[src/rtl/dcache_pkg.sv]
// Shared definitions for the banked data-cache array: engine state encoding.
package dcache_pkg;

  typedef enum logic [2:0] {
    ST_IDLE   = 3'd0,
    ST_FL_RD  = 3'd1,
    ST_FL_OUT = 3'd2,
    ST_FILL   = 3'd3,
    ST_DONE   = 3'd4
  } state_e;

endpackage

[src/rtl/spram_param.sv]
// One byte lane of the data array: synchronous write with an asynchronous read.
// The read is asynchronous so the owner can register it exactly where it needs the word.
module spram_param #(
  parameter int ADDRBITS     = 5,
  parameter int BANKDATABITS = 8
) (
  input  logic                    clk,
  input  logic [ADDRBITS-1:0]     addr,
  input  logic [BANKDATABITS-1:0] data_in,
  input  logic                    we,
  output logic [BANKDATABITS-1:0] data_out
);

  logic [BANKDATABITS-1:0] mem [0:(2**ADDRBITS)-1];

  always_ff @(posedge clk) begin
    if (we) begin
      mem[addr] <= data_in;
    end
  end

  assign data_out = mem[addr];

endmodule

[src/rtl/dcache_bankarray.sv]
// Byte-lane banked cache data array with a CPU port and a flush/fill streaming engine
// that takes over the shared array address while it walks every word.
module dcache_bankarray #(
  parameter int DATABITS     = 32,
  parameter int ADDRBITS     = 5,
  parameter int MEMSIZE      = 2**ADDRBITS,
  parameter int BANKNUM      = 4,
  parameter int BANKDATABITS = DATABITS / BANKNUM
) (
  input  logic                clk,
  input  logic                reset_n,
  input  logic [ADDRBITS-1:0] addr,
  input  logic [DATABITS-1:0] data_in,
  input  logic                we,
  input  logic [BANKNUM-1:0]  byteenable,
  output logic [DATABITS-1:0] data_out,
  output logic                cpu_ready,
  input  logic                flush_start,
  input  logic                fill_start,
  output logic [DATABITS-1:0] flush_out,
  output logic [ADDRBITS-1:0] flush_addr,
  output logic                flush_valid,
  input  logic                flush_ready,
  input  logic [DATABITS-1:0] fill_in,
  input  logic                fill_valid,
  output logic                fill_ready,
  output logic                busy,
  output logic                done
);

  import dcache_pkg::*;

  localparam logic [ADDRBITS-1:0] LAST = ADDRBITS'(MEMSIZE - 1);

  state_e              state_q, state_d;
  logic [ADDRBITS-1:0] cnt_q, cnt_d;
  logic [ADDRBITS-1:0] ram_addr;
  logic [DATABITS-1:0] ram_wdata, ram_rdata;
  logic [BANKNUM-1:0]  lane_we;
  logic [DATABITS-1:0] flush_out_q, flush_out_d;
  logic [ADDRBITS-1:0] flush_addr_q, flush_addr_d;
  logic [DATABITS-1:0] rdata_q;

  always_ff @(posedge clk or negedge reset_n) begin
    if (!reset_n) begin
      state_q      <= ST_IDLE;
      cnt_q        <= '0;
      flush_out_q  <= '0;
      flush_addr_q <= '0;
      rdata_q      <= '0;
    end else begin
      state_q      <= state_d;
      cnt_q        <= cnt_d;
      flush_out_q  <= flush_out_d;
      flush_addr_q <= flush_addr_d;
      rdata_q      <= ram_rdata;
    end
  end

  // The engine owns the array address outside IDLE; only IDLE and FILL may write.
  always_comb begin
    state_d      = state_q;
    cnt_d        = cnt_q;
    flush_out_d  = flush_out_q;
    flush_addr_d = flush_addr_q;
    ram_addr     = cnt_q;
    ram_wdata    = fill_in;
    lane_we      = '0;

    case (state_q)
      ST_IDLE: begin
        ram_addr  = addr;
        ram_wdata = data_in;
        lane_we   = we ? byteenable : '0;
        if (flush_start) begin
          state_d = ST_FL_RD;
          cnt_d   = '0;
        end else if (fill_start) begin
          state_d = ST_FILL;
          cnt_d   = '0;
        end
      end
      ST_FL_RD: begin
        flush_out_d  = ram_rdata;
        flush_addr_d = cnt_q;
        state_d      = ST_FL_OUT;
      end
      ST_FL_OUT: begin
        if (flush_ready) begin
          if (cnt_q == LAST) begin
            state_d = ST_DONE;
          end else begin
            cnt_d   = cnt_q + ADDRBITS'(1);
            state_d = ST_FL_RD;
          end
        end
      end
      ST_FILL: begin
        lane_we = {BANKNUM{fill_valid}};
        if (fill_valid) begin
          if (cnt_q == LAST) begin
            state_d = ST_DONE;
          end else begin
            cnt_d = cnt_q + ADDRBITS'(1);
          end
        end
      end
      ST_DONE: state_d = ST_IDLE;
      default: state_d = ST_IDLE;
    endcase
  end

  for (genvar i = 0; i < BANKNUM; i++) begin : g_lane
    spram_param #(
      .ADDRBITS    (ADDRBITS),
      .BANKDATABITS(BANKDATABITS)
    ) u_lane (
      .clk     (clk),
      .addr    (ram_addr),
      .data_in (ram_wdata[i*BANKDATABITS +: BANKDATABITS]),
      .we      (lane_we[i]),
      .data_out(ram_rdata[i*BANKDATABITS +: BANKDATABITS])
    );
  end

  assign data_out    = rdata_q;
  assign flush_out   = flush_out_q;
  assign flush_addr  = flush_addr_q;
  assign cpu_ready   = (state_q == ST_IDLE);
  assign busy        = (state_q != ST_IDLE);
  assign flush_valid = (state_q == ST_FL_OUT);
  assign fill_ready  = (state_q == ST_FILL);
  assign done        = (state_q == ST_DONE);

endmodule
[config.mk]
export PLATFORM = asap7
export DESIGN_NAME = dcache_bankarray
export DESIGN_NICKNAME = d
export VERILOG_FILES = /design/src/rtl/dcache_pkg.sv /design/src/rtl/spram_param.sv /design/src/rtl/dcache_bankarray.sv
export SDC_FILE = /design/constraint.sdc
export NUM_CORES = 1
export LEC_CHECK = 0
export ABC_AREA = 1
export ABC_CLOCK_PERIOD_IN_PS = 339
export BUFFER_PORTS_ARGS = -buffer_cell BUFx2_ASAP7_75t_R
export CAP_MARGIN = 20
export CORE_MARGIN = 2.5
export CORE_UTILIZATION = 63
export CORNER = BC
export CTS_CLUSTER_SIZE = 20
export DETAILED_ROUTE_END_ITERATION = 12
export PLACE_DENSITY_LB_ADDON = 0.15
export SKIP_CTS_REPAIR_TIMING = 1
export SLEW_MARGIN = 20
export SYNTH_ARGS = -nofsm -noshare
export SYNTH_HDL_FRONTEND = slang
export SYNTH_SLANG_ARGS = --single-unit
export TNS_END_PERCENT = 100
[constraint.sdc]
# times in ps, capacitances in fF
create_clock -name clk -period 339 [get_ports clk]
set_input_delay 16.95 -clock clk [delete_from_list [all_inputs] [get_ports clk]]
set_output_delay 16.95 -clock clk [all_outputs]
set_load 2 [all_outputs]
[asap7_excerpts/config.mk]
# Some lines of asap7/config.mk
# The design's config.mk overrides what is set with ?=.
export DONT_USE_CELLS          = *x1p*_ASAP7* *xp*_ASAP7*
export DONT_USE_CELLS          += SDF* ICG*
export MIN_ROUTING_LAYER       ?= M2
export MIN_CLK_ROUTING_LAYER   ?= M4
export MAX_ROUTING_LAYER       ?= M7
[asap7_excerpts/tech.lef]
# Some lines of asap7/lef/asap7_tech_1x_201209.lef
LAYER M1
  TYPE ROUTING ;
  DIRECTION VERTICAL ;
  PITCH 0.036 ;
  WIDTH 0.018 ;
END M1
LAYER M2
  TYPE ROUTING ;
  DIRECTION HORIZONTAL ;
  WIDTH 0.018 ;
  PITCH 0.045 0.036 ;
END M2
LAYER M3
  TYPE ROUTING ;
  DIRECTION VERTICAL ;
  PITCH 0.036 ;
  WIDTH 0.018 ;
END M3
LAYER M4
  TYPE ROUTING ;
  DIRECTION HORIZONTAL ;
  PITCH 0.048 ;
  WIDTH 0.024 ;
END M4
LAYER M5
  TYPE ROUTING ;
  DIRECTION VERTICAL ;
  PITCH 0.048 ;
  WIDTH 0.024 ;
END M5
LAYER M6
  TYPE ROUTING ;
  DIRECTION HORIZONTAL ;
  PITCH 0.064 ;
  WIDTH 0.032 ;
END M6
LAYER M7
  TYPE ROUTING ;
  DIRECTION VERTICAL ;
  PITCH 0.064 ;
  WIDTH 0.032 ;
  TYPE ROUTING ;
  DIRECTION VERTICAL ;
END M7
# Some lines of asap7/lef/asap7sc7p5t_28_R_1x_220121a.lef
SITE asap7sc7p5t
  CLASS CORE ;
  SIZE 0.054 BY 0.270 ;
END asap7sc7p5t
[asap7_excerpts/setRC.tcl]
# Some lines of asap7/setRC.tcl
# Resistance in kohm and capacitance in fF, per um of wire. Final timing uses extracted values instead.
set_layer_rc -layer M2 -resistance 4.62311E-02 -capacitance 1.84542E-01
set_layer_rc -layer M3 -resistance 3.63251E-02 -capacitance 1.53955E-01
set_layer_rc -layer M4 -resistance 2.03083E-02 -capacitance 1.89434E-01
set_layer_rc -layer M5 -resistance 1.93005E-02 -capacitance 1.71593E-01
set_layer_rc -layer M6 -resistance 1.18619E-02 -capacitance 1.76146E-01
set_layer_rc -layer M7 -resistance 1.25311E-02 -capacitance 1.47030E-01
set_wire_rc -signal -resistance 3.23151E-02 -capacitance 1.73323E-01
set_wire_rc -clock -resistance 5.13971E-02 -capacitance 1.44549E-01
[asap7_excerpts/cells.lib]
/* Parts of the Liberty data used for synthesis and timing (excerpt, values as in the source).
   Cells: for some kinds of gate, the type with the most total area after synthesis of the first
   run. Some cells of the worst setup path after layout of the first run are included. Some of that
   path's arcs have their delay table, in full. Of an arc's conditions, only those that set its
   delay on the path are kept. The other tables are samples, cut to their first index points. Units
   and nominal conditions, the same in each file, are given once. Other cells, attributes and tables
   are omitted. */
/* asap7/lib/NLDM/asap7sc7p5t_AO_RVT_FF_nldm_211120.lib.gz */
library (asap7sc7p5t_AO_RVT_FF_nldm_211120) {
  delay_model : table_lookup;
  capacitive_load_unit (1,ff);
  leakage_power_unit : "1pW";
  time_unit : "1ps";
  voltage_unit : "1V";
  nom_temperature : 0;
  nom_voltage : 0.77;
  operating_conditions (PVT_0P77V_0C) {
    process : 1;
    temperature : 0;
    voltage : 0.77;
  }
  cell (AOI21x1_ASAP7_75t_R) {
    area : 0.11664;
    leakage_power () {
      value : 80.7926;
    }
    pin (Y) {
      direction : output;
      function : "(!A1 * !B) + (!A2 * !B)";
    }
    pin (A1) {
      direction : input;
      capacitance : 1.23979;
    }
    pin (A2) {
      direction : input;
      capacitance : 1.08977;
    }
    pin (B) {
      direction : input;
      capacitance : 1.24162;
    }
  }
}
/* asap7/lib/NLDM/asap7sc7p5t_INVBUF_RVT_FF_nldm_220122.lib.gz */
library (asap7sc7p5t_INVBUF_RVT_FF_nldm_211120) {
  cell (BUFx2_ASAP7_75t_R) {
    area : 0.0729;
    leakage_power () {
      value : 86.9786;
    }
    pin (Y) {
      direction : output;
      function : "A";
    }
    pin (A) {
      direction : input;
      capacitance : 0.577042;
    }
  }
}
/* asap7/lib/NLDM/asap7sc7p5t_OA_RVT_FF_nldm_211120.lib.gz */
library (asap7sc7p5t_OA_RVT_FF_nldm_211120) {
  lu_table_template (delay_template_7x7_x1) {
    variable_1 : input_net_transition;
    variable_2 : total_output_net_capacitance;
  }
  cell (OAI21x1_ASAP7_75t_R) {
    area : 0.11664;
    leakage_power () {
      value : 91.5746;
    }
    pin (Y) {
      direction : output;
      function : "(!A1 * !A2) + (!B)";
      timing () {
        related_pin : "B";
        timing_sense : negative_unate;
        timing_type : combinational;
        when : "(!A1 * A2)";
        cell_fall (delay_template_7x7_x1) {
          index_1 ("5, 10, 20, 40, 80, 160, 320");
          index_2 ("0.72, 1.44, 2.88, 5.76, 11.52, 23.04, 46.08");
          values ( \
            "6.41503, 7.94793, 10.8912, 16.7177, 28.2227, 51.147, 97.0031", \
            "7.78411, 9.36725, 12.2977, 18.1639, 29.6751, 52.5956, 98.4508", \
            "9.66994, 11.7389, 15.2334, 21.1872, 32.652, 55.5896, 101.466", \
            "12.1052, 14.8063, 19.3571, 26.8192, 38.8282, 61.7045, 107.501", \
            "15.1958, 18.5703, 24.6103, 34.2527, 49.8587, 74.4561, 119.809", \
            "19.0765, 23.6156, 31.3625, 44.044, 64.2325, 95.8091, 145.462", \
            "23.9002, 29.6323, 39.6863, 56.1053, 82.5741, 124.173, 187.561" \
          );
        }
      }
    }
    pin (A1) {
      direction : input;
      capacitance : 1.23921;
    }
    pin (A2) {
      direction : input;
      capacitance : 1.07892;
    }
    pin (B) {
      direction : input;
      capacitance : 1.37889;
    }
  }
}
/* asap7/lib/NLDM/asap7sc7p5t_SIMPLE_RVT_FF_nldm_211120.lib.gz */
library (asap7sc7p5t_SIMPLE_RVT_FF_nldm_250407) {
  cell (NAND2x1_ASAP7_75t_R) {
    area : 0.08748;
    cell_leakage_power : 73.0228;
    leakage_power () {
      value : 73.0228;
    }
    pin (Y) {
      direction : output;
      function : "(!A) + (!B)";
    }
    pin (A) {
      direction : input;
      capacitance : 1.07898;
    }
    pin (B) {
      direction : input;
      capacitance : 1.08055;
    }
  }
}
/* asap7/lib/NLDM/asap7sc7p5t_SEQ_RVT_FF_nldm_220123.lib */
library (asap7sc7p5t_SEQ_RVT_FF_nldm_220123) {
  lu_table_template (delay_template_7x7) {
    variable_1 : input_net_transition;
    variable_2 : total_output_net_capacitance;
  }
  power_lut_template (passive_power_template_7x1) {
    variable_1 : input_transition_time;
  }
  cell (DFFASRHQNx1_ASAP7_75t_R) {
    area : 0.37908;
    pin (QN) {
      direction : output;
      function : "IQN";
      timing () {
        related_pin : "CLK";
        timing_sense : non_unate;
        timing_type : rising_edge;
        cell_fall (delay_template_7x7) {
          index_1 ("5, 10, 20, 40, 80, 160, 320");
          index_2 ("0.72, 1.44, 2.88, 5.76, 11.52, 23.04, 46.08");
          values ( \
            "36.5224, 40.4407, 46.7566, 56.3899, 71.9257, 99.6584, 153.253", \
            "38.0546, 41.9779, 48.2945, 57.9249, 73.4601, 101.169, 154.744", \
            "40.8568, 44.7739, 51.0991, 60.73, 76.2625, 103.966, 157.508", \
            "45.0069, 48.9207, 55.2367, 64.8754, 80.4174, 108.155, 161.747", \
            "50.5199, 54.4289, 60.7485, 70.3828, 85.9414, 113.695, 167.257", \
            "57.7569, 61.6462, 67.9493, 77.5765, 93.1119, 120.851, 174.49", \
            "66.8251, 70.6945, 76.9778, 86.5942, 102.135, 129.85, 183.41" \
          );
        }
      }
    }
    pin (CLK) {
      direction : input;
      capacitance : 0.503152;
    }
    pin (D) {
      direction : input;
      capacitance : 0.623429;
    }
    pin (RESETN) {
      direction : input;
      capacitance : 0.802909;
    }
    pin (SETN) {
      direction : input;
      capacitance : 1.16446;
    }
    ff (IQN,IQNN) {
      clear : "!SETN";
      clocked_on : "CLK";
      next_state : "!D";
      preset : "!RESETN";
    }
  }
  cell (DFFHQNx1_ASAP7_75t_R) {
    area : 0.2916;
    leakage_power () {
      value : 150.698;
    }
    pin (QN) {
      direction : output;
      function : "IQN";
    }
    pin (CLK) {
      direction : input;
      capacitance : 0.52201;
      internal_power () {
        when : "(!D * !QN)";
        fall_power (passive_power_template_7x1) {
          index_1 ("5, 10, 20");
          values ( \
            "0.729938, 0.724046, 0.718802" \
          );
        }
      }
    }
    pin (D) {
      direction : input;
      capacitance : 0.62135;
    }
    ff (IQN,IQNN) {
      clocked_on : "CLK";
      next_state : "!D";
    }
  }
}
# Yosys cells after proc, flatten, opt, wreduce, memory -nomap -nowiden
# Memory sizes are Yosys's and may differ from the RTL's.
# Cells that the tools add are included.
classes:
  addsub: 1
  eq_ne: 9
  mux: 25
  n_reduce_logical: 5
op_table:
  columns: ["operator", "n"]
  rows:
  - ["$mux 32", 1]
  - ["$mux 5", 6]
  - ["$mux 3", 6]
  - ["$pmux 5 s3", 1]
  - ["$pmux 3 s4", 1]
  - ["$mux 1", 8]
  - ["$pmux 4 s2", 1]
  - ["$reduce_and 4->1", 2]
  - ["$eq 3x2->1 const B", 2]
  - ["$reduce_bool 3->1", 2]
  - ["$add 5x1->5 const B", 1]
  - ["$eq 5x5->1 const B", 1]
  - ["$mux 4", 1]
  - ["$ne 2x1->1 const B", 2]
  - ["$eq 3x1->1 const B", 1]
  - ["$eq 3x3->1 const B", 1]
  - ["$logic_not 3->1", 1]
  - ["$ne 3x1->1 const B", 1]
  - ["$ne 2x2->1 const B", 1]
word_totals:
  ff_bits: 77
  ramBits: 1024
  inputBits: 80
  elab_cells: 49
  memories: 4
mem_list:
  columns: ["memory", "words", "word_bits", "read_ports", "rd_ports_with_merged_regs", "write_ports", "line", "source"]
  rows:
  - ["g_lane[0].u_lane.mem", 32, 8, 1, 0, 1, "spram_param.sv:14", "logic [BANKDATABITS-1:0] mem [0:(2**ADDRBITS)-1];"]
  - ["g_lane[1].u_lane.mem", 32, 8, 1, 0, 1, "spram_param.sv:14", null]
  - ["g_lane[2].u_lane.mem", 32, 8, 1, 0, 1, "spram_param.sv:14", null]
  - ["g_lane[3].u_lane.mem", 32, 8, 1, 0, 1, "spram_param.sv:14", null]

# Logic depth before layout (Yosys ltp)
# Gate-level depths: netlist of the first run.
depth:
  depth_word: 4
  depth_mapped: 14
  ltp_nobuf: 11

# By module
# A second synthesis of the first run with hierarchy kept.
hier_totals:
  hier_cells: 7145
  hier_area_um2: 852.726
by_module_without_submodules:
  columns: ["mod", "n_inst", "cells_each", "area_each_um2", "seq_area_each_um2"]
  rows:
  - ["spram_param at g_lane[1].u_lane ...", 3, 1687, 199.454, 74.650]
  - ["spram_param at g_lane[0].u_lane", 1, 1687, 199.542, 74.650]
  - ["dcache_bankarray", 1, 397, 54.821, 29.189]

# Worst setup path after synthesis of the first run
# No wires, ideal clock.
synth_timing:
  path_kind: "flip-flop to flip-flop"
  start: "register state_q[0]"
  end: "memory g_lane[1].u_lane.mem[0][7]"
  setup_time_ps: 14.1
  arrival_time_ps: 278.4
  slack_ps: 46.5
  stages_incl_launch_ff: 11
  n_path_buf: 2
  period_less_slack_ps: 292.5
  path_cell_list: "DFFASRHQNx1 -> NAND3x1 -> BUFx3 -> NOR2x1 -> NOR2x1 -> NOR2x1 -> NAND2x2 -> NOR2x2 -> BUFx2 -> AO21x1 -> OAI21x1"
synth_between:
  elab_chain_cells: 4
synth_lines:
  columns: ["element", "line", "source"]
  rows:
  - ["start: declaration", "dcache_bankarray.sv:35", "state_e state_q, state_d;"]
  - ["start signal: assignment", "dcache_bankarray.sv:52", "state_q <= state_d;"]
  - ["$eq 3x2->1 or $logic_not 3->1 (tied branches)", "dcache_bankarray.sv:70", "case (state_q)"]
  - ["$pmux 4 s2", "dcache_bankarray.sv:70", null]
  - ["$mux 1", "spram_param.sv:17", "if (we) begin"]
  - ["$mux 1 (not written as such)", "spram_param.sv:18", "mem[addr] <= data_in;"]
  - ["end: declaration", "spram_param.sv:14", null]
# Several ways; a longest one is shown, not always the timed one.

# Worst setup path in the final report of the first run
layout_timing:
  start: "register state_q[0]"
  end: "register rdata_q[15], in the netlist data_out[15]"
layout_between:
  elab_chain_cells: 3
layout_lines:
  columns: ["element", "line", "source"]
  rows:
  - ["$logic_not 3->1", "dcache_bankarray.sv:70", null]
  - ["$mux 5", "dcache_bankarray.sv:70", null]
  - ["$mem_v2 32x8", null, null]
  - ["net g_lane[1].u_lane.data_out[7]", "spram_param.sv:11", "output logic [BANKDATABITS-1:0] data_out"]
  - ["end signal: assignment", "dcache_bankarray.sv:56", "rdata_q <= ram_rdata;"]
  - ["end: declaration", "dcache_bankarray.sv:42", "logic [DATABITS-1:0] rdata_q;"]
# The timed path passes the listed nets, and every way through them passes these cells.
# A chain may end at the register's enable or synchronous reset.

# The excerpt's cells in the synthesized netlist of the first run
synth_cells_by_type:
  columns: ["lib_cell", "n", "area_um2"]
  rows:
  - ["DFFHQNx1", 1024, 298.598]
  - ["OAI21x1", 1577, 183.941]
  - ["AOI21x1", 1313, 153.148]
  - ["BUFx2", 629, 45.854]
  - ["DFFASRHQNx1", 77, 29.189]
  - ["NAND2x1", 203, 17.758]
  - ["other types (21)", 1487, 131.278]
  - ["all cells", 6310, 859.768]

# Cell delays on the worst setup path of the routed design of the first run
# Extracted parasitics: loads include the wires, and delays are computed at the effective capacitance, not at the whole load.
layout_path_start:
  path_kind: "flip-flop to flip-flop"
  launch_clock_arrival_ps: 85.7
layout_arcs:
  columns: ["lib_cell", "pins", "edges", "wire_delay_in_ps", "input_slew_ps", "load_cap_fF", "cell_delay_ps", "t_out_ps"]
  rows:
  - ["DFFASRHQNx1", "CLK->QN", "rise->fall", 0.0, 15.2, 5.87, 59.5, 145.2]
  - ["NAND3x1", "B->Y", "fall->rise", 0.4, 42.1, 1.46, 21.9, 167.4]
  - ["BUFx6f", "A->Y", "rise->rise", 0.1, 22.7, 12.92, 19.6, 187.1]
  - ["NAND2x1", "B->Y", "rise->fall", 4.0, 21.6, 2.52, 13.0, 204.1]
  - ["NAND2x2", "B->Y", "fall->rise", 0.3, 18.1, 4.25, 14.4, 218.8]
  - ["BUFx6f", "A->Y", "rise->rise", 0.2, 19.4, 22.60, 21.4, 240.3]
  - ["BUFx12f", "A->Y", "rise->rise", 3.4, 30.9, 68.55, 19.4, 263.1]
  - ["OAI21x1", "B->Y", "rise->fall", 56.6, 178.9, 1.27, 23.2, 342.9]
  - ["AOI21x1", "A2->Y", "fall->rise", 0.1, 32.3, 1.29, 14.1, 357.2]
  - ["NOR2x1", "A->Y", "rise->fall", 0.1, 22.7, 2.98, 17.6, 374.9]
  - ["NAND2x1", "A->Y", "fall->rise", 0.8, 22.1, 3.51, 20.8, 396.4]
  - ["OR2x2", "A->Y", "rise->rise", 1.0, 28.7, 0.81, 19.6, 417.0]
layout_capture:
  arrival_time_ps: 417.1
  required_ps: 405.8
  slack_ps: -11.3

==> results of run 1 <==
-- cell usage in the layout, fill, tap and decap left out, types with 73 or more instances in the layout --
cell type | Yosys | final
AO21x1 | 1065 | 1065
AOI21x1 | 1313 | 1313
BUFx2 | 629 | 374
BUFx3 | 17 | 270
BUFx6f | 1 | 175
DFFASRHQNx1 | 77 | 77
DFFHQNx1 | 1024 | 1024
INVx1 | 87 | 87
NAND2x1 | 203 | 177
NAND2x2 | 47 | 73
NOR2x1 | 149 | 157
OAI21x1 | 1577 | 1577
TIEHIx1 | 1 | 77
-- cell families (layout without fill, tap and decap cells) --
kind of cell | Yosys count | in the layout | share of synthesized area
other cells | 1 | 77 | 0.0000509
xor+xnor | 1 | 1 | 0.000187
simple gates | 502 | 510 | 0.0563
buf+inv | 739 | 981 | 0.0601
flops | 1101 | 1101 | 0.381
compound gates | 3966 | 3966 | 0.502
-- cell type report --
| type | count | area share |
|---|---|---|
| tie | 77 | 0.00364 |
| tap | 341 | 0.0107 |
| clock inverter | 2 | 0.000599 |
| sequential | 1101 | 0.354 |
| inverter | 91 | 0.00444 |
| multi-input combinational | 4477 | 0.521 |
| timing repair buffer | 807 | 0.0826 |
| clock buffer | 81 | 0.0225 |
-- path summary, 6_finish.rpt --
| path | startpoint | end | slack, ps | cells after the start |
|---|---|---|---|---|
| worst max-delay path | state_q[0] | data_out[15] | -11 | 11 |
| worst min-delay path | fill_in[29] | g_lane[3].u_lane.mem[30][5] | 0.5 | 7 |
| worst max register to register | state_q[0] | data_out[15] | -11 | 11 |
| worst min register to register | cnt_q[1] | cnt_q[1] | 43 | 1 |
| max in group asynchronous | reset_n | data_out[28] | 257 | 7 |
| min in group asynchronous | reset_n | flush_addr[4] | 11 | 7 |
-- sequential cells by signal, indices dropped and copies added (netlist names) --
name               cells
g_lane.u_lane.mem   1024
data_out              32
flush_out             32
cnt_q                  5
flush_addr             5
state_q                3
-- layer usage --
layer / GRT usage / vias to the layer above / share of wire
M3: 0.303 / 4823 / 0.51
M1: - / 22700 / -
M6: 0 / 0 / 0.00013
M7: 0 / - / 0
M2: 0.347 / 36400 / 0.34
M4: 0.0391 / 361 / 0.14
M5: 0.0197 / 4 / 0.020
-- cell usage after synthesis, drive strengths merged --
cell       count  area (um2)
TIEHI          1      0.0437
DFFHQN      1024         299
OAI21       1577         184
XOR2           1       0.160
OR2           32        2.80
NOR2         178        17.3
BUF          648        47.6
DFFASRHQN     77        29.2
NAND3          1       0.160
NAND2        250        24.6
OA21           2       0.204
AO21        1065        93.2
AND3           6       0.525
AND2          34        2.97
AOI21       1313         153
AO32           4       0.467
AO22           1       0.131
AOI22          2       0.292
AOI211         2       0.350
INV           91        4.04
OR4            1       0.102
-- critical path, delay by kind of cell, from the launching register on --
family / cells / cell delay (ps)
and+or+nand+nor: 6 / 107
buffers and inverters: 3 / 60
DFF: 1 / 60
AOI/OAI and AO/OA: 2 / 37
-- where the power goes --
part / switching, mW / total, mW / internal, mW
Combinational: 13.1 / 20.7 / 7.62
Sequential: 1.61 / 10.4 / 8.79
Clock: 1.73 / 3.46 / 1.73
Total: 16.5 / 34.6 / 18.1
-- stage by stage --
stage | TNS [ps] | hold WS (ps) | util
6_report | -187 | 0.456 | 0.683
5_1_grt | -63.9 | -0.215 | 0.683
2_1_floorplan | 0 | 0.0465 | -
4_1_cts | -2628 | -68.2 | 0.667
3_3_place_gp | -1787 | 27.9 | 0.651
3_5_place_dp | -3165 | 27.3 | 0.651
==> summary.md, run 1 <==
| Metric | Value |
|---|---|
| Synth Register Bits | `1101` |
| Required time worst endpoint | `406 ps` |
| Worst Hold Class | `input pin to register` |
| Power density cells | `37400 nW/um2` |
| Leakage | `516 nW` |
| Worst-margin pin slew | `235 ps` |
| Post-route cell area | `926 um2` |
| First-pass GRT wire length | `32700 um` |
| Multi-input logic area | `483 um2` |
| Core area | `1350 um2` |
| Arr. time, crit path | `417 ps` |
| CP max FO | `42` |
| Die span in y | `41.9 um` |
| Via density | `9.22` |
| GRT Util Overall | `0.146` |
| Post-Syn Area | `860 um2` |
| Fin cells | `6977` |
| Placed instance count | `6633` |
| Via count | `64.3k` |
| Layout cell share with drive strength beyond 1 | `0.161` |
| Fin crit share | `1.03` |
| Rel. slew slack | `0.265` |
| Area delta synth->final | `7.66%` |
| Largest net degree at the start of global routing | `88` |
| Fin. max-slew vios | `0` |
| Final Worst Setup Slack | `-11.3 ps` |
| Cells along the critical path | `NAND3x1 -> BUFx6f -> NAND2x1 -> NAND2x2 -> BUFx6f -> BUFx12f -> OAI21x1 -> AOI21x1 -> NOR2x1 -> NAND2x1 -> OR2x2` |
| Reg clk slew, reported paths | `19 ps` |
| CTS tree | `built` |
| CP max stage cell | `DFFASRHQNx1` |
| Final Hold Vio Count | `0` |
| Failing checks | `setup timing` |
| H-tree levels | `2` |
| Slowest Stage Delay on Critical Path | `60 ps` |
| Final setup viols | `46` |
| Total CTS buffers | `61` |
| Routed len/inst | `3.30 um` |
| PortBufs | `153` |
| CP Capture Type | `register` |
| Final Routed Wirelength | `23000 um` |
| DR WL M4 | `3140 um` |
| WL M3 | `11700 um` |
| Sink Count | `1101` |
| Initial Util | `0.635` |
| FILL cells | `6773` |
| Register area | `328 um2` |
| M2 Routed Length | `7770 um` |
| Post-DRT Antenna Nets | `0` |
| Antenna cell count | `0` |
| Num rows | `136` |
| Status | `finished with violations` |
| Post-place setup slack | `-23.3 ps` |
| Fmax | `2850 MHz` |
| Worst vdd ir | `17.6 mV` |
| # nets final | `6696` |
| Dpl cell area | `882 um2` |
| Worst skew pair latency | `90 ps` |
| Synth Area per Inst | `0.136 um2` |
| CTS Buffer Depth | `3` |
| Syn Inst Count | `6310` |
| Pwr Total | `34.6 mW` |
| Io pins | `154` |
| Netlist cell types | `27` |
| Root Buffer | `BUFx8` |
| Placer Congestion | `0.610` |
| Number of global-route vias before repair | `53.9k` |
| Post-DP HPWL | `15300 um` |
| Total congestion overflow | `0` |
| Pre-Repair DR Iteration Count | `5` |
| First DRT Iteration DRCs | `1459` |
| # DRC | `0` |
| Warnings from Yosys | `1` |
| Max capacitance violation total | `0` |
| Kind of launch point of the worst setup path | `register` |
| Clock period minus worst slack | `350 ps` |
| DIE WIDTH | `41.9 um` |
| Seq/Total Area, Yosys | `0.381` |
| Die ar. | `1760 um2` |
| Clock skew | `12.1 ps` |
| Crit Path Category | `register to register` |
Power figures use the tool's default switching activity.
==> inputs of run 2 (changes only) <==
CELL_PAD_IN_SITES_DETAIL_PLACEMENT = 1   (was default)
CELL_PAD_IN_SITES_GLOBAL_PLACEMENT = 2   (was default)
CORE_MARGIN = default   (was 2.5)
CORE_UTILIZATION = 43   (was 63)
==> summary.md, run 2 (synthesis gave the netlist of run 1 again) <==
| Metric | Value |
|---|---|
| Status | `finished with violations` |
| Failing checks | `setup timing` |
| M2 Routed Length | `10800 um` |
| First DRT Iteration DRCs | `1047` |
| Crit Path Category | `register to register` |
| Via count | `64.1k` |
| Fmax | `2890 MHz` |
| Cell repeated most along the worst path | `BUFx6f` |
| Arr. time, crit path | `406 ps` |
| Worst skew pair latency | `81 ps` |
| Multi-input logic area | `482 um2` |
| Rel. slew slack | `0.497` |
| Largest net degree at the start of global routing | `56` |
| R2R Path Start | `state_q[0]` |
| Required time worst endpoint | `399 ps` |
| Kind of launch point of the worst setup path | `register` |
| H-tree levels | `3` |
| Commonest cells after routing, fill and taps aside | `OAI21x1, AOI21x1, AO21x1` |
| Reg2Reg Setup Slack | `-7 ps` |
| Final setup viols | `58` |
| Initial Util | `0.432` |
| CTS tree | `built` |
| CP max stage cell | `DFFASRHQNx1` |
| Layout cell share with drive strength beyond 1 | `0.159` |
| First-pass GRT wire length | `36900 um` |
| Final Hold Vio Count | `0` |
| Max capacitance violation total | `0` |
| Min Hold Slack | `4.21 ps` |
| CTS Buffer Depth | `3` |
| Power density cells | `38300 nW/um2` |
| Cells along the critical path | `NAND2x2 -> NOR2x2 -> BUFx6f -> NAND2x2 -> BUFx6f -> BUFx6f -> AOI21x1 -> OAI21x1 -> AOI21x1 -> NOR2x1 -> NAND2x1 -> OAI21x1 -> NAND2x1` |
| Worst setup path start | `state_q[0]` |
| Critical path buffer and inverter count | `3` |
| Total congestion overflow | `0` |
| Biggest register | `g_lane.u_lane.mem` |
| Io pins | `154` |
| Root Buffer | `BUFx16f` |
| Total CTS buffers | `66` |
| Via density | `9.12` |
| Worst Hold Class | `input pin to register` |
| Most common cell after layout, fill and taps aside | `OAI21x1` |
| CP Capture Type | `register` |
| Top delay family on crit path | `simple AND/OR/NAND/NOR gates` |
| Worst vdd ir | `11.2 mV` |
| Fin cells | `7026` |
| Fin crit share | `1.02` |
| Max reg flops | `1024` |
| Hold Path Origin | `fill_in[7]` |
| CP max FO | `42` |
| Final Worst Setup Slack | `-7.11 ps` |
| Die ar. | `2180 um2` |
| Placer Congestion | `0.597` |
| # nets final | `6656` |
| Clock skew | `11.2 ps` |
| FILL cells | `12.1k` |
| RSZ-0062 raised after global routing | `true` |
| Pre-Repair DR Iteration Count | `5` |
| Number of global-route vias before repair | `55.7k` |
| DR WL M4 | `2010 um` |
| Post-DRT Antenna Nets | `0` |
| Num rows | `165` |
| Sink Count | `1101` |
| Reg clk slew, reported paths | `16 ps` |
| WL M3 | `13300 um` |
| Fin. max-slew vios | `0` |
| Placed instance count | `6756` |
| Worst-margin pin slew | `161 ps` |
| Core area | `1990 um2` |
| Routed len/inst | `3.77 um` |
| Die span in y | `46.7 um` |
| Area delta synth->final | `9.35%` |
| # DRC | `0` |
| Leakage | `535 nW` |
| PortBufs | `153` |
| Post-DP HPWL | `18200 um` |
| Register area | `328 um2` |
| Final Routed Wirelength | `26500 um` |
| Clock period minus worst slack | `346 ps` |
| Antenna cell count | `0` |
| DIE WIDTH | `46.7 um` |
| Slowest Stage Delay on Critical Path | `60 ps` |
| GRT Util Overall | `0.139` |
## run 2: changes by cell type in the layout (fill, tap and decap cells not counted), moves of 3 or more
cell     previous run  this run
BUFx2             374       295
BUFx24              1        70
BUFx16f            58        12
BUFx3             270       305
BUFx4f              2        11
BUFx6f            175       168
NOR2x1            157       150
BUFx8               5         0
BUFx10              1         4
BUFx4               0         3
## run 2: worst min-delay path, cell delays in order
cell and delay (ps):
BUFx2 10, AND2x2 13, AOI21x1 14, BUFx3 26, OAI21x1 9
## run 2: cell type report
type,count,share of cell area
Clock buffer,103,0.0357
Clock inverter,2,0.000450
Inverter,91,0.00436
Multi-Input combinational cell,4470,0.513
Sequential cell,1101,0.349
Tap cell,413,0.0128
Tie cell,77,0.00358
Timing Repair Buffer,769,0.0819
## run 2: path summary, 6_finish.rpt
path | to | cells after the start
worst min-delay path | g_lane[0].u_lane.mem[5][7] | 5
min in group asynchronous | data_out[8] | 5
worst min register to register | cnt_q[1] | 1
worst max-delay path | flush_out[10] | 13
max in group asynchronous | data_out[25] | 5
worst max register to register | flush_out[10] | 13
## run 2: through the flow
| stage | TNS, ps | util | setup slack (ps) | power (mW) | instance area (um2) |
|---|---|---|---|---|---|
| final | -134 | 0.473 | -7.11 | 36.0 | 940 |
| after global routing | -139 | 0.473 | -8.75 | 37.1 | 940 |
| after CTS | -154 | 0.464 | -5.89 | 35.6 | 924 |
| after detailed placement | -25.2 | 0.447 | -2.68 | 31.0 | 890 |
| after global placement | -0.438 | 0.447 | -0.285 | 30.8 | 890 |
| after floorplan | 0 | - | 46.5 | 27.2 | 863 |
## run 2: layer usage
metal	vias up	track usage	part of all wire
M7	-	0	0
M6	0	0	0.00011
M5	4	0.0186	0.015
M4	285	0.0251	0.076
M3	3025	0.287	0.50
M2	38100	0.345	0.41
M1	22700	-	-
## run 2: report_power, final
group	switching [mW]	internal [mW]
clock network	1.85	2.91
logic	13.2	7.58
registers	1.65	8.79
total	16.7	19.3
==> inputs of run 3 (changes only) <==
CTS_BUF_LIST = BUFx8_ASAP7_75t_R BUFx16f_ASAP7_75t_R   (was default)
REMOVE_ABC_BUFFERS = 1   (was default)
==> summary.md, run 3 (synthesis gave the netlist of run 1 again) <==
| Metric | Value |
|---|---|
| Status | `finished with violations` |
| Failing checks | `setup timing` |
| Critical Path End | `g_lane[0].u_lane.mem[17][3]` |
| CP max FO | `36` |
| Fmax | `2810 MHz` |
| Arr. time, crit path | `421 ps` |
| Pre-Repair DR Iteration Count | `4` |
| Max capacitance violation total | `0` |
| Final Worst Setup Slack | `-16.8 ps` |
| CTS tree | `built` |
| Switch Pwr | `16.6 mW` |
| DIE WIDTH | `46.7 um` |
| Core area | `1990 um2` |
| R2R depth | `9` |
| Worst vdd ir | `9.48 mV` |
| H-tree levels | `3` |
| Via density | `9.10` |
| Leakage | `529 nW` |
| Final Hold Vio Count | `0` |
| Required time worst endpoint | `404 ps` |
| Die span in y | `46.7 um` |
| Int Power | `18.4 mW` |
| Sink Count | `1101` |
| Num rows | `165` |
| Placer Congestion | `0.580` |
| Multi-input logic area | `482 um2` |
| Via count | `64.1k` |
| Worst Hold Class | `input pin to register` |
| Largest net degree at the start of global routing | `47` |
| PortBufs | `153` |
| Dpl cell area | `894 um2` |
| Final Routed Wirelength | `25900 um` |
| Post-DP HPWL | `17700 um` |
| Worst-margin pin slew | `181 ps` |
| Routed len/inst | `3.68 um` |
| Register area | `328 um2` |
| Rel. slew slack | `0.434` |
| # nets final | `6672` |
| FILL cells | `12.2k` |
| GRT Util Overall | `0.139` |
| Total CTS buffers | `66` |
| Total congestion overflow | `0` |
| Max reg flops | `1024` |
| Sequential power share | `0.297` |
| Combinational power share | `0.592` |
| Setup TNS | `-1771 ps` |
| Clock period minus worst slack | `356 ps` |
| RSZ-0062 raised after global routing | `true` |
| Post-place setup slack | `-12.2 ps` |
| Placed instance count | `6793` |
| Commonest cells after routing, fill and taps aside | `OAI21x1, AOI21x1, AO21x1` |
| Final Core Density | `0.469` |
| Root Buffer | `BUFx16f` |
| Most common cell after layout, fill and taps aside | `OAI21x1` |
| Reg2Reg Setup Slack | `-17 ps` |
| Sw Share | `0.475` |
| Post-DRT Antenna Nets | `0` |
| # DRC | `0` |
| Min Hold Slack | `4.28 ps` |
| R2R Path Start | `state_q[0]` |
| Fin cells | `7044` |
| Crit Path Category | `register to register` |
| Power density cells | `37500 nW/um2` |
| Kind of launch point of the worst setup path | `register` |
| Final setup viols | `271` |
| Clock skew | `9.64 ps` |
| CP Capture Type | `register` |
| Post-route cell area | `933 um2` |
| Area delta synth->final | `8.54%` |
| Biggest register | `g_lane.u_lane.mem` |
| Layout cell share with drive strength beyond 1 | `0.159` |
| Antenna cell count | `0` |
| First DRT Iteration DRCs | `1002` |
| Fin. max-slew vios | `0` |
| Reg-to-reg critical path endpoint | `g_lane[0].u_lane.mem[17][3]` |
| Initial Util | `0.432` |
| Die ar. | `2180 um2` |
| Pwr Total | `35.0 mW` |
| Worst setup path start | `state_q[0]` |
| Fin crit share | `1.05` |
| Number of global-route vias before repair | `56.4k` |
| Clock power share | `0.111` |
| CTS Buffer Depth | `3` |
| First-pass GRT wire length | `36900 um` |
| Io pins | `154` |
| Reg clk slew, reported paths | `18 ps` |
| Worst skew pair latency | `75 ps` |
## run 3: cell count changes in the layout (fill, tap and decap cells not counted), sizes merged
cell / before / now
CKINVDC: 1 / 0
BUF: 872 / 864
INV: 92 / 119
## run 3: cell type report
class                   count  area share
multi-input cells        4470       0.517
tie cells                  77     0.00361
clock buffers              79      0.0259
inverters                  91     0.00439
repair buffers            785      0.0837
well taps                 413      0.0129
flip-flops and latches   1101       0.351
clock inverters            28     0.00152
## run 3: per-layer routing
metal / global-route usage / routed length, um / vias to the layer above / share of wire
M7: 0 / 0 / - / 0
M6: 0 / 0 / 0 / 0
M5: 0.0180 / 372 / 0 / 0.014
M4: 0.0243 / 1870 / 252 / 0.072
M3: 0.287 / 13000 / 3073 / 0.50
M2: 0.343 / 10700 / 38100 / 0.41
M1: - / - / 22700 / -
## run 3: how the worst min path moves through the flow
stage	slack [ps]	startpoint	endpoint	cells past startpoint
6_report	4	fill_in[12]	g_lane[1].u_lane.mem[15][4]	6
4_1_cts	-46	data_in[4]	g_lane[0].u_lane.mem[21][4]	3
3_3_place_gp	43	cnt_q[1]	cnt_q[1]	1
3_5_place_dp	44	data_in[4]	g_lane[0].u_lane.mem[21][4]	3
5_1_grt	-0.4	fill_in[22]	g_lane[2].u_lane.mem[24][6]	6
2_1_floorplan	0.05	reset_n	cnt_q[0]	0
## run 3: power groups by stage
stage               sequential (mW)  clock [mW]  combinational, mW
floorplan                      10.5           0               14.1
global placement               10.6           0               20.2
detailed placement             10.6           0               20.4
CTS                            10.4        3.90               20.4
global route                   10.5        4.03               21.6
finish                         10.4        3.88               20.7
## run 3: worst max-delay path, stage by stage (launching register included)
cell,delay (ps)
DFFASRHQNx1,59
NAND3x1,29
NAND2x1,14
NAND2x2,23
INVx6,16
NAND2x2,55
NOR2x2,17
BUFx6f,24
NAND2x2,43
OAI21x1,11
